[src/rtl/vga_timing_gen.sv]
// VGA timing master: scan counters, registered sync/blank, and colour pins masked by blank.
// Latency: the pins follow (x,y) by one pixel tick. No backpressure; the generator runs freely.
module vga_timing_gen #(
   parameter int DIV     = 2,
   parameter int HACTIVE = 640,
   parameter int HFP     = 16,
   parameter int HSYNC   = 96,
   parameter int HBP     = 48,
   parameter int VACTIVE = 480,
   parameter int VFP     = 10,
   parameter int VSYNC   = 2,
   parameter int VBP     = 33
) (
   input  logic       clk,
   input  logic       reset,
   output logic [9:0] x,
   output logic [9:0] y,
   input  logic [7:0] r_in,
   input  logic [7:0] g_in,
   input  logic [7:0] b_in,
   output logic       pix_en,
   output logic       vga_hsync_n,
   output logic       vga_vsync_n,
   output logic       vga_blank_n,
   output logic       vga_sync_n,
   output logic [7:0] vga_r,
   output logic [7:0] vga_g,
   output logic [7:0] vga_b,
   output logic       frame_start
);

   localparam int HTOTAL = HACTIVE + HFP + HSYNC + HBP;
   localparam int VTOTAL = VACTIVE + VFP + VSYNC + VBP;
   localparam int HS_LO  = HACTIVE + HFP;
   localparam int HS_HI  = HACTIVE + HFP + HSYNC;
   localparam int VS_LO  = VACTIVE + VFP;
   localparam int VS_HI  = VACTIVE + VFP + VSYNC;
   localparam int DW     = (DIV > 1) ? $clog2(DIV) : 1;

   localparam logic [DW-1:0] DIV_LAST = DW'(DIV - 1);
   localparam logic [9:0]    H_LAST   = 10'(HTOTAL - 1);
   localparam logic [9:0]    V_LAST   = 10'(VTOTAL - 1);

   // The scan counters are 10 bits wide, so larger timings cannot be represented.
   generate
      if (HTOTAL > 1024 || VTOTAL > 1024 || DIV < 1) begin : g_bad_param
         $error("vga_timing_gen: illegal timing parameters");
      end
   endgenerate

   logic [DW-1:0] divcnt;
   logic [9:0]    hcnt;
   logic [9:0]    vcnt;
   logic          active;
   logic          hs;
   logic          vs;

   assign pix_en      = (divcnt == DIV_LAST);
   assign x           = hcnt;
   assign y           = vcnt;
   assign vga_sync_n  = 1'b0;
   assign frame_start = pix_en && (hcnt == 10'd0) && (vcnt == 10'd0);

   assign active = (int'(hcnt) < HACTIVE) && (int'(vcnt) < VACTIVE);
   assign hs     = (int'(hcnt) >= HS_LO) && (int'(hcnt) < HS_HI);
   assign vs     = (int'(vcnt) >= VS_LO) && (int'(vcnt) < VS_HI);

   always_ff @(posedge clk) begin
      if (reset) begin
         divcnt <= '0;
         hcnt   <= '0;
         vcnt   <= '0;
      end else begin
         divcnt <= pix_en ? '0 : divcnt + 1'b1;
         if (pix_en) begin
            if (hcnt == H_LAST) begin
               hcnt <= '0;
               vcnt <= (vcnt == V_LAST) ? 10'd0 : vcnt + 10'd1;
            end else begin
               hcnt <= hcnt + 10'd1;
            end
         end
      end
   end

   // Sync, blank and colour all register on the same tick so they stay aligned at the pins.
   always_ff @(posedge clk) begin
      if (reset) begin
         vga_hsync_n <= 1'b1;
         vga_vsync_n <= 1'b1;
         vga_blank_n <= 1'b0;
         vga_r       <= '0;
         vga_g       <= '0;
         vga_b       <= '0;
      end else if (pix_en) begin
         vga_hsync_n <= ~hs;
         vga_vsync_n <= ~vs;
         vga_blank_n <= active;
         vga_r       <= active ? r_in : 8'd0;
         vga_g       <= active ? g_in : 8'd0;
         vga_b       <= active ? b_in : 8'd0;
      end
   end

endmodule

[config.mk]
export PLATFORM = asap7
export DESIGN_NAME = vga_timing_gen
export DESIGN_NICKNAME = d
export VERILOG_FILES = /design/src/rtl/vga_timing_gen.sv
export SDC_FILE = /design/constraint.sdc
export NUM_CORES = 1
export LEC_CHECK = 0
export BUFFER_PORTS_ARGS = -buffer_cell BUFx2_ASAP7_75t_R
export CORE_ASPECT_RATIO = 2
export CORE_MARGIN = 2.5
export CORE_UTILIZATION = 58
export CORNER = TC
export CTS_BUF_LIST = BUFx2_ASAP7_75t_R BUFx4_ASAP7_75t_R BUFx8_ASAP7_75t_R
export DETAILED_ROUTE_END_ITERATION = 7
export PLACE_DENSITY = 0.93
export SLEW_MARGIN = 20
export SYNTH_ARGS = -nofsm -noshare
export SYNTH_HDL_FRONTEND = slang
export SYNTH_SLANG_ARGS = --single-unit
[constraint.sdc]
# times in ps, capacitances in fF
create_clock -name clk -period 500 [get_ports clk]
set_clock_uncertainty 15 [all_clocks]
set_input_delay 100 -clock clk [delete_from_list [all_inputs] [get_ports clk]]
set_output_delay 100 -clock clk [all_outputs]
set_load 2 [all_outputs]
==> metrics.md, run 1 <==
| Metric | Value |
|---|---|
| Vias in the first global route | `2416` |
| Setup TNS | `0 ps` |
| Post-CTS Resized | `0` |
| Ports | `76` |
| Sw Pwr | `about 0.054 mW` |
| Maximum capacitance violations | `0` |
| PortBufs | `74` |
| Hold_buf cts | `0` |
| Pin count of the biggest net entering global routing | `30` |
| Sequential fraction of the synthesis area | `0.4388` |
| Final Hold Fails | `0` |
| RSZ-0062 raised after global routing | `false` |
| Complex-gate fraction of the synthesized area | `0.2034` |
| CP Max Fanout | `10` |
| Max IR drop VDD | `3.257 mV` |
| Combinational fraction of design power | `0.126` |
| Chip width | `10.24 um` |
| Fin crit period | `440.1 ps` |
| Worst setup SP type | `flop` |
| Non-Filler Instances | `~390` |
| P per Cell Area | `5215 nW/um^2` |
| Pre-antenna DRT Iters | `2` |
| Mapped cell area | `31.90 um^2` |
| CP required | `385 ps` |
| Vias per cell | `6.509` |
| DRC viols | `0` |
| Worst min path class | `input port to flop` |
| RD Place Congestion | `0.5033` |
| Final wirelength | `just under 800 um` |
| Clock network power share | `0.281` |
| First-pass GRT wire length | `1200 um` |
| Slew Viols, Final | `0` |
| CTS tree | `done` |
| Post-synth cell types | `33` |
| Final nets | `336` |
| Num CTS Buffers | `5` |
| Initial core utilization | `0.5998` |
| Gr usage total | `0.05880` |
| Overall Power | `0.2031 mW` |
| Pint | `0.1494 mW` |
| Leakage | `roughly 34 nW` |
| CTS root buf | `BUFx2` |
| Critical Path End Type | `primary output` |
| Status | `completed` |
| Max Root-Sink Buffers | `2` |
| DR vias | `2519` |
| Synth Register Bits | `48` |
| Postcts setup bufs | `0` |
| Rel. slew slack | `0.5557` |
| Critical setup path kind | `flop to primary output` |
| Syn_nets | `about 270` |
| Mapped Cells | `245` |
| Period utilization | `0.8802` |
| Fill cells | `267` |
| Net Sw Frac | `0.2644` |
| Max Fclk | `2272 MHz` |
| Adder-Cell Fraction of Synth Area | `0` |
| Synthesized area per cell | `0.1302 um^2` |
| Hpwl dp | `635.3 um` |
| DR WL/cell | `2.026 um` |
| Post-route ant nets | `0` |
| Largest family of logic cells by synthesized area | `simple AND/OR/NAND/NOR gates` |
| Yosys warns | `1` |
| Sequential power share | `0.593` |
| ANT cells | `0` |
| Clock transition at path regs | `roughly 46 ps` |
| Layout area overhead | `22.12%` |
| Placed insts | `379` |
| Post-synthesis simple-gate area fraction | `0.2258` |
| Worst EP arrival | `about 330 ps` |
| DIE AREA | `158.7 um^2` |
| Actual slew at the worst max-slew pin | `142.2 ps` |
| H-Tree Level Count | `2` |
| Share of cells above drive strength 1 | `0.3601` |
| Setup violators final | `0` |
| Row count | `38` |
| Xor/xnor cell area share of the yosys netlist | `0.01051` |
| 1st-iter DRT viols | `slightly above 60` |
| Global route total overflow | `0` |
| Die Y | `15.49 um` |
| CTS sink count | `between 40 and 50` |
| Core area | `53.19 um^2` |
| WHS | `38.28 ps` |
| Clock latency on the worst-skew pair | `58 ps` |
==> path summary, 6_finish.rpt <==
check | endpoint | slack [ps] | startpoint | cells after the start
min reg2reg | vga_blank_n | 49 | vga_blank_n | 2
min | vga_b[0] | 38 | b_in[0] | 2
max reg2reg | y[6] | 159 | pix_en | 5
max | frame_start | 60 | x[4] | 5
==> logic make-up after synthesis <==
logic type / Yosys count
AND/OR/NAND/NOR: 73
XOR/XNOR: 2
other: 1
buffers and inverters: 72
flip-flops: 48
AO/OA/AOI/OAI: 49
==> sequential cells by signal, summed over array words and instances, names as in the netlist, 8 cells and up <==
signal	count
vga_g	8
x	10
y	10
vga_r	8
vga_b	8
==> power by group through the flow <==
stage	sequential [mW]	clock, mW	combinational [mW]
2_1_floorplan	0.125	0	0.0166
3_3_place_gp	0.126	0	0.0257
3_5_place_dp	0.126	0	0.0260
4_1_cts	0.121	0.0569	0.0261
5_1_grt	0.121	0.0599	0.0272
6_report	0.121	0.0570	0.0256
==> cells in the mapped netlist (all sizes together) <==
master  count  share of area
OAI21       1         0.0037
DFFHQN     48           0.44
AND3       16          0.044
OR2         2         0.0055
AND4        1         0.0032
OR5         3          0.011
OR4        12          0.038
AOI22       1         0.0046
AO31        5          0.037
BUF        18          0.045
OA33        2         0.0091
OR3        12          0.033
AO32       24          0.088
TIELO       1         0.0014
OA31        3          0.021
NOR2        4          0.011
NAND3       1         0.0050
XNOR2       1         0.0055
AO21        6          0.017
OA211       2         0.0073
AOI21       2         0.0073
AND5        8          0.029
NAND2       5          0.014
XOR2        1         0.0050
OA21        3         0.0096
INV        54          0.075
NOR3        3          0.015
AND2        6          0.016
==> area by class of cell <==
type                    count  area (um^2)  share of cell area
multi-input cells         124        14.03              0.3600
flip-flops and latches     48        14.00              0.3593
repair buffers             76        5.570              0.1430
inverters                  54        2.391             0.06138
well taps                  76        2.216             0.05689
clock buffers               6       0.5395             0.01385
clock inverters             2       0.1750            0.004491
tie cells                   1      0.04374            0.001123
==> routing by layer <==
metal,routed length (um),vias up,part of all wire,GRT usage
M1,-,993,-,-
M7,0,-,0,0
M2,242,1309,0.31,0.1035
M3,397,171,0.51,0.1212
M6,0,0,0,0
M5,48,2,0.061,0.02747
M4,95,44,0.12,0.03378
==> through the flow <==
step / area, um^2 / util / worst slack [ps]
after floorplan: 31.90 / - / 166.2
final: 38.96 / 0.7325 / 59.88
after CTS: 38.96 / 0.7325 / 60.92
after detailed placement: 38.24 / 0.7190 / 126.9
after global placement: 38.24 / 0.7190 / 132.0
after global routing: 38.96 / 0.7325 / 52.05
==> critical path: stages, from the launching register on <==
cell      delay (ps)
DFFHQNx1          92
AND4x1            42
AND5x1            43
AND3x1            25
AND5x1            40
BUFx2             23
==> placed cells by master, fill, tap and decap left out, types with 6 or more instances in the layout <==
| cell type | netlist | final |
|---|---|---|
| AND2x2 | 6 | 6 |
| AND3x1 | 15 | 15 |
| AND5x1 | 8 | 8 |
| AO32x1 | 24 | 24 |
| BUFx2 | 13 | 79 |
| DFFHQNx1 | 48 | 48 |
| INVx1 | 52 | 52 |
| OR3x1 | 12 | 12 |
| OR4x1 | 12 | 12 |
(Power assumes the default switching activity.)
==> inputs of run 2 (changes only) <==
--- a/config.mk
+++ b/config.mk
@@ -6,13 +6,14 @@
 export NUM_CORES = 1
 export LEC_CHECK = 0
 export BUFFER_PORTS_ARGS = -buffer_cell BUFx2_ASAP7_75t_R
-export CORE_ASPECT_RATIO = 2
+export CORE_ASPECT_RATIO = 1.1
 export CORE_MARGIN = 2.5
 export CORE_UTILIZATION = 58
 export CORNER = TC
 export CTS_BUF_LIST = BUFx2_ASAP7_75t_R BUFx4_ASAP7_75t_R BUFx8_ASAP7_75t_R
 export DETAILED_ROUTE_END_ITERATION = 7
 export PLACE_DENSITY = 0.93
+export RECOVER_POWER = 50
 export SLEW_MARGIN = 20
 export SYNTH_ARGS = -nofsm -noshare
 export SYNTH_HDL_FRONTEND = slang
==> constraint.sdc (replaced) <==
# times in ps, capacitances in fF
create_clock -name clk -period 500 [get_ports clk]
set_clock_uncertainty 15 [all_clocks]
set_input_delay 100 -clock clk [delete_from_list [all_inputs] [get_ports clk]]
set_output_delay 100 -clock clk [all_outputs]
set_load 10 [all_outputs]
==> metrics.md, run 2 (same netlist as run 1, synthesis figures left out) <==
| Metric | Value |
|---|---|
| Status | `completed` |
| Non-Filler Instances | `between 300 and 400` |
| Clock transition at path regs | `a little under 50 ps` |
| DR vias | `between 2k and 3k` |
| Fill cells | `259` |
| Max Fclk | `2194 MHz` |
| First-pass GRT wire length | `1214 um` |
| Multi-input combinational cell area | `14.03 um^2` |
| Global route total overflow | `0` |
| Num CTS Buffers | `5` |
| Max IR drop VDD | `1.602 mV` |
| RD Place Congestion | `0.5539` |
| CTS root buf | `BUFx2` |
| CP required | `between 300 and 400 ps` |
| Net Sw Frac | `0.3164` |
| Layout area overhead | `20.20%` |
| DIE AREA | `154.2 um^2` |
| Commonest non-fill, non-tap cell in the layout | `BUFx2` |
| FF/Latch Area | `14.00 um^2` |
| Setup TNS | `0 ps` |
| RSZ-0062 raised after global routing | `false` |
| R2R cell count | `5` |
| Setup violators final | `0` |
| Final nets | `roughly 340` |
| P per Cell Area | `5714 nW/um^2` |
| Ports | `76` |
| Hpwl dp | `620.1 um` |
| H-Tree Level Count | `2` |
| Vias per cell | `about 7` |
| Period utilization | `0.9118` |
| Die Y | `between 10 and 15 um` |
| Rel. slew slack | `0.5323` |
| Fin util | `0.7225` |
| Row count | `28` |
| Worst setup SP type | `flop` |
| Pre-antenna DRT Iters | `4` |
| Sequential power share | `0.549` |
| Clock latency on the worst-skew pair | `58 ps` |
| Pint | `approximately 0.15 mW` |
| Critical setup path kind | `flop to primary output` |
| Clock network power share | `0.263` |
| CP Max Fanout | `10` |
| DR WL/cell | `around 2.2 um` |
| Actual slew at the worst max-slew pin | `149.7 ps` |
| Worst min path class | `input port to flop` |
| CTS sink count | `48` |
| 1st-iter DRT viols | `42` |
| Gr usage total | `0.06026` |
| ANT cells | `0` |
| Final wirelength | `795 um` |
| Post-CTS Resized | `0` |
| Slew Viols, Final | `0` |
| Final Hold Fails | `0` |
| Worst EP arrival | `341 ps` |
| Commonest non-fill, non-tap cells in the layout | `BUFx2, INVx1, DFFHQNx1, AO32x1, AND3x1` |
| Vias in the first global route | `around 2.4k` |
| Core area | `~53 um^2` |
| Fin crit period | `455.9 ps` |
| CTS tree | `done` |
| Combinational fraction of design power | `0.187` |
| DRC viols | `0` |
| Critical Path End Type | `primary output` |
| Max Root-Sink Buffers | `2` |
| Initial core utilization | `0.6011` |
| Post-route cell area | `38.35 um^2` |
| Leakage | `33.63 nW` |
| Postcts setup bufs | `0` |
| Hold_buf cts | `0` |
| Maximum capacitance violations | `0` |
| Chip width | `12.07 um` |
| Post-route ant nets | `0` |
| Sw Pwr | `0.06931 mW` |
| Placed Area | `37.66 um^2` |
| Placed insts | `between 300 and 400` |
| Share of cells above drive strength 1 | `0.3601` |
| PortBufs | `74` |
| Worst hold path cell count | `2` |
| Pin count of the biggest net entering global routing | `41` |
run 2: power by group through the flow:
stage                     Sequential [mW]  Combinational [mW]  Clock [mW]
final                               0.120              0.0410      0.0577
after global routing                0.121              0.0425      0.0609
after CTS                           0.120              0.0413      0.0575
after detailed placement            0.126              0.0412           0
after global placement              0.126              0.0409           0
after floorplan                     0.125              0.0315           0
run 2: final cells by class:
class	count	area share
multi-input combinational	124	0.3658
tie	1	0.001141
sequential	48	0.3650
inverter	54	0.06236
timing repair buffer	76	0.1445
clock buffer	6	0.01407
tap	56	0.04259
clock inverter	2	0.004563
run 2: layer usage:
layer	track usage	wire length, um
M6	0	0
M5	0.02392	52
M3	0.1090	351
M2	0.1035	218
M7	0	0
M4	0.06279	172
run 2: path summary, 6_finish.rpt:
check	end	slack [ps]	from
min	vga_b[3]	37	b_in[3]
min reg2reg	vga_blank_n	51	vga_blank_n
max	frame_start	44	x[4]
max reg2reg	y[6]	146	pix_en
run 2: through the flow:
| step | setup slack (ps) | hold WS, ps | power [mW] |
|---|---|---|---|
| final | 44.12 | 36.74 | 0.2191 |
| after global routing | 35.13 | 34.25 | 0.2240 |
| after CTS | 45.91 | 38.50 | 0.2192 |
| after detailed placement | 116.4 | 51.43 | 0.1668 |
| after global placement | 120.4 | 51.04 | 0.1664 |
| after floorplan | 133.5 | 56.66 | 0.1568 |
run 2: critical path, stage by stage (launching register included):
cell and delay [ps]:
DFFHQNx1 92, AND4x1 43, AND5x1 42, AND3x1 24, AND5x1 42, BUFx2 39
==> inputs of run 3 (changes only) <==
--- a/config.mk
+++ b/config.mk
@@ -14,6 +14,7 @@
 export DETAILED_ROUTE_END_ITERATION = 7
 export PLACE_DENSITY = 0.93
 export RECOVER_POWER = 50
+export REMOVE_ABC_BUFFERS = 1
 export SLEW_MARGIN = 20
 export SYNTH_ARGS = -nofsm -noshare
 export SYNTH_HDL_FRONTEND = slang
==> metrics.md, run 3 (same netlist as run 1, synthesis figures left out) <==
| Metric | Value |
|---|---|
| Wl on M2 | `approximately 230 um` |
| 1st-iter DRT viols | `141` |
| FF-to-FF End | `y[6]` |
| Row count | `28` |
| Post-CTS Resized | `0` |
| Sw Pwr | `around 0.07 mW` |
| Critical Path End Type | `primary output` |
| DRC viols | `0` |
| Rel. slew slack | `0.5358` |
| Leakage | `between 30 and 40 nW` |
| RD Place Congestion | `0.5402` |
| Net Sw Frac | `0.3237` |
| Ports | `76` |
| Share of cells above drive strength 1 | `0.3569` |
| Combinational fraction of design power | `0.194` |
| Die Y | `12.78 um` |
| Post-route ant nets | `0` |
| DP Worst Slack | `between 100 and 150 ps` |
| Vias in the first global route | `2409` |
| CTS root buf | `BUFx2` |
| Sequential power share | `0.568` |
| DR vias | `~2.5k` |
| RSZ-0062 raised after global routing | `false` |
| M3 WL | `351 um` |
| PortBufs | `between 70 and 80` |
| Final nets | `336` |
| Status | `completed` |
| Hold_buf cts | `0` |
| Hpwl dp | `629.2 um` |
| Actual slew at the worst max-slew pin | `148.6 ps` |
| Worst setup SP type | `flop` |
| R2R setup slack | `149 ps` |
| Worst EP arrival | `about 340 ps` |
| Worst hold path cell count | `2` |
| Slew Viols, Final | `0` |
| Commonest non-fill, non-tap cell in the layout | `BUFx2` |
| Chip width | `12.07 um` |
| P per Cell Area | `5545 nW/um^2` |
| Gr usage total | `0.06024` |
| Overall Power | `0.2118 mW` |
| Highest routed layer | `M5` |
| Hold worst-path end | `vga_b[1]` |
| DR WL/cell | `2.158 um` |
| Max Root-Sink Buffers | `2` |
| First-pass GRT wire length | `1217 um` |
| CTS tree | `done` |
| Pint | `0.1432 mW` |
| Final Hold Fails | `0` |
| Max Fclk | `around 2200 MHz` |
| H-Tree Level Count | `2` |
| Pin count of the biggest net entering global routing | `between 40 and 50` |
| Clock network power share | `0.238` |
| Fin util | `0.7198` |
| Period utilization | `0.9038` |
| Layout area overhead | `19.74%` |
| Commonest non-fill, non-tap cells in the layout | `BUFx2, INVx1, DFFHQNx1, AO32x1, AND3x1` |
| Detail Route M4 WL | `163 um` |
| Final setup margin | `48.10 ps` |
| Initial core utilization | `0.6011` |
| Clock latency on the worst-skew pair | `roughly 58 ps` |
| Setup violators final | `0` |
| RR Startpoint | `pix_en` |
| Postcts setup bufs | `0` |
| Global route total overflow | `0` |
| Setup TNS | `0 ps` |
| DIE AREA | `154.2 um^2` |
| Maximum capacitance violations | `0` |
| Max IR drop VDD | `between 1 and 1.5 mV` |
| Pre-antenna DRT Iters | `3` |
| ANT cells | `0` |
| Critical setup path kind | `flop to primary output` |
| Clock transition at path regs | `46 ps` |
| R2R cell count | `5` |
| Min-delay src | `b_in[1]` |
| Vias per cell | `around 6.9` |
| Core area | `53.07 um^2` |
| Fin crit period | `between 400 and 500 ps` |
| CP required | `385 ps` |
| CP Max Fanout | `10` |
| Final wirelength | `792 um` |
| CTS sink count | `48` |
| Num CTS Buffers | `5` |
| Worst min path class | `input port to flop` |
run 3: cell types whose count changed in the layout (fill, tap and decap cells not counted), sizes merged:
cell | previous run | this run
INV | 56 | 57
BUF | 82 | 81
run 3: worst max-delay path by stage:
stage | end | from | slack, ps | depth (start not counted)
after detailed placement | frame_start | x[4] | 117 | 5
after CTS | frame_start | x[4] | 46 | 5
after global placement | frame_start | x[4] | 121 | 5
after floorplan | frame_start | pix_en | 57 | 3
final | frame_start | x[4] | 48 | 5
after global routing | frame_start | x[4] | 37 | 5
run 3: final cells by class:
cell class | count | area [um^2]
Clock buffer | 5 | 0.3645
Tie cell | 1 | 0.04374
Clock inverter | 3 | 0.2187
Multi-Input combinational cell | 124 | 14.03
Tap cell | 56 | 1.633
Inverter | 54 | 2.377
Timing Repair Buffer | 76 | 5.540
Fill cell | 281 | 14.87
Sequential cell | 48 | 14.00
run 3: power by group through the flow:
| stage | clock network (mW) | registers, mW | logic, mW |
|---|---|---|---|
| finish | 0.0504 | 0.120 | 0.0411 |
| global route | 0.0537 | 0.121 | 0.0425 |
| CTS | 0.0506 | 0.120 | 0.0414 |
| detailed placement | 0 | 0.126 | 0.0413 |
| global placement | 0 | 0.126 | 0.0409 |
| floorplan | 0 | 0.126 | 0.0288 |
run 3: through the flow:
stage / hold WS, ps / instances / area (um^2)
detailed placement: 51.55 / 359 / 37.66
global route: 34.34 / 367 / 38.20
CTS: 37.35 / 367 / 38.24
finish: 38.25 / 367 / 38.20
floorplan: 56.69 / 227 / 30.46
global placement: 50.57 / 359 / 37.66
run 3: per-layer routing:
layer | up-vias | GRT usage
M1 | 994 | -
M2 | 1329 | 0.09859
M3 | 180 | 0.1125
M4 | 43 | 0.06558
M5 | 0 | 0.02208
M6 | 0 | 0
M7 | - | 0
run 3: critical path, stage by stage (launching register included):
cell and delay [ps]:
DFFHQNx1 91, AND4x1 42, AND5x1 41, AND3x1 24, AND5x1 40, BUFx2 38
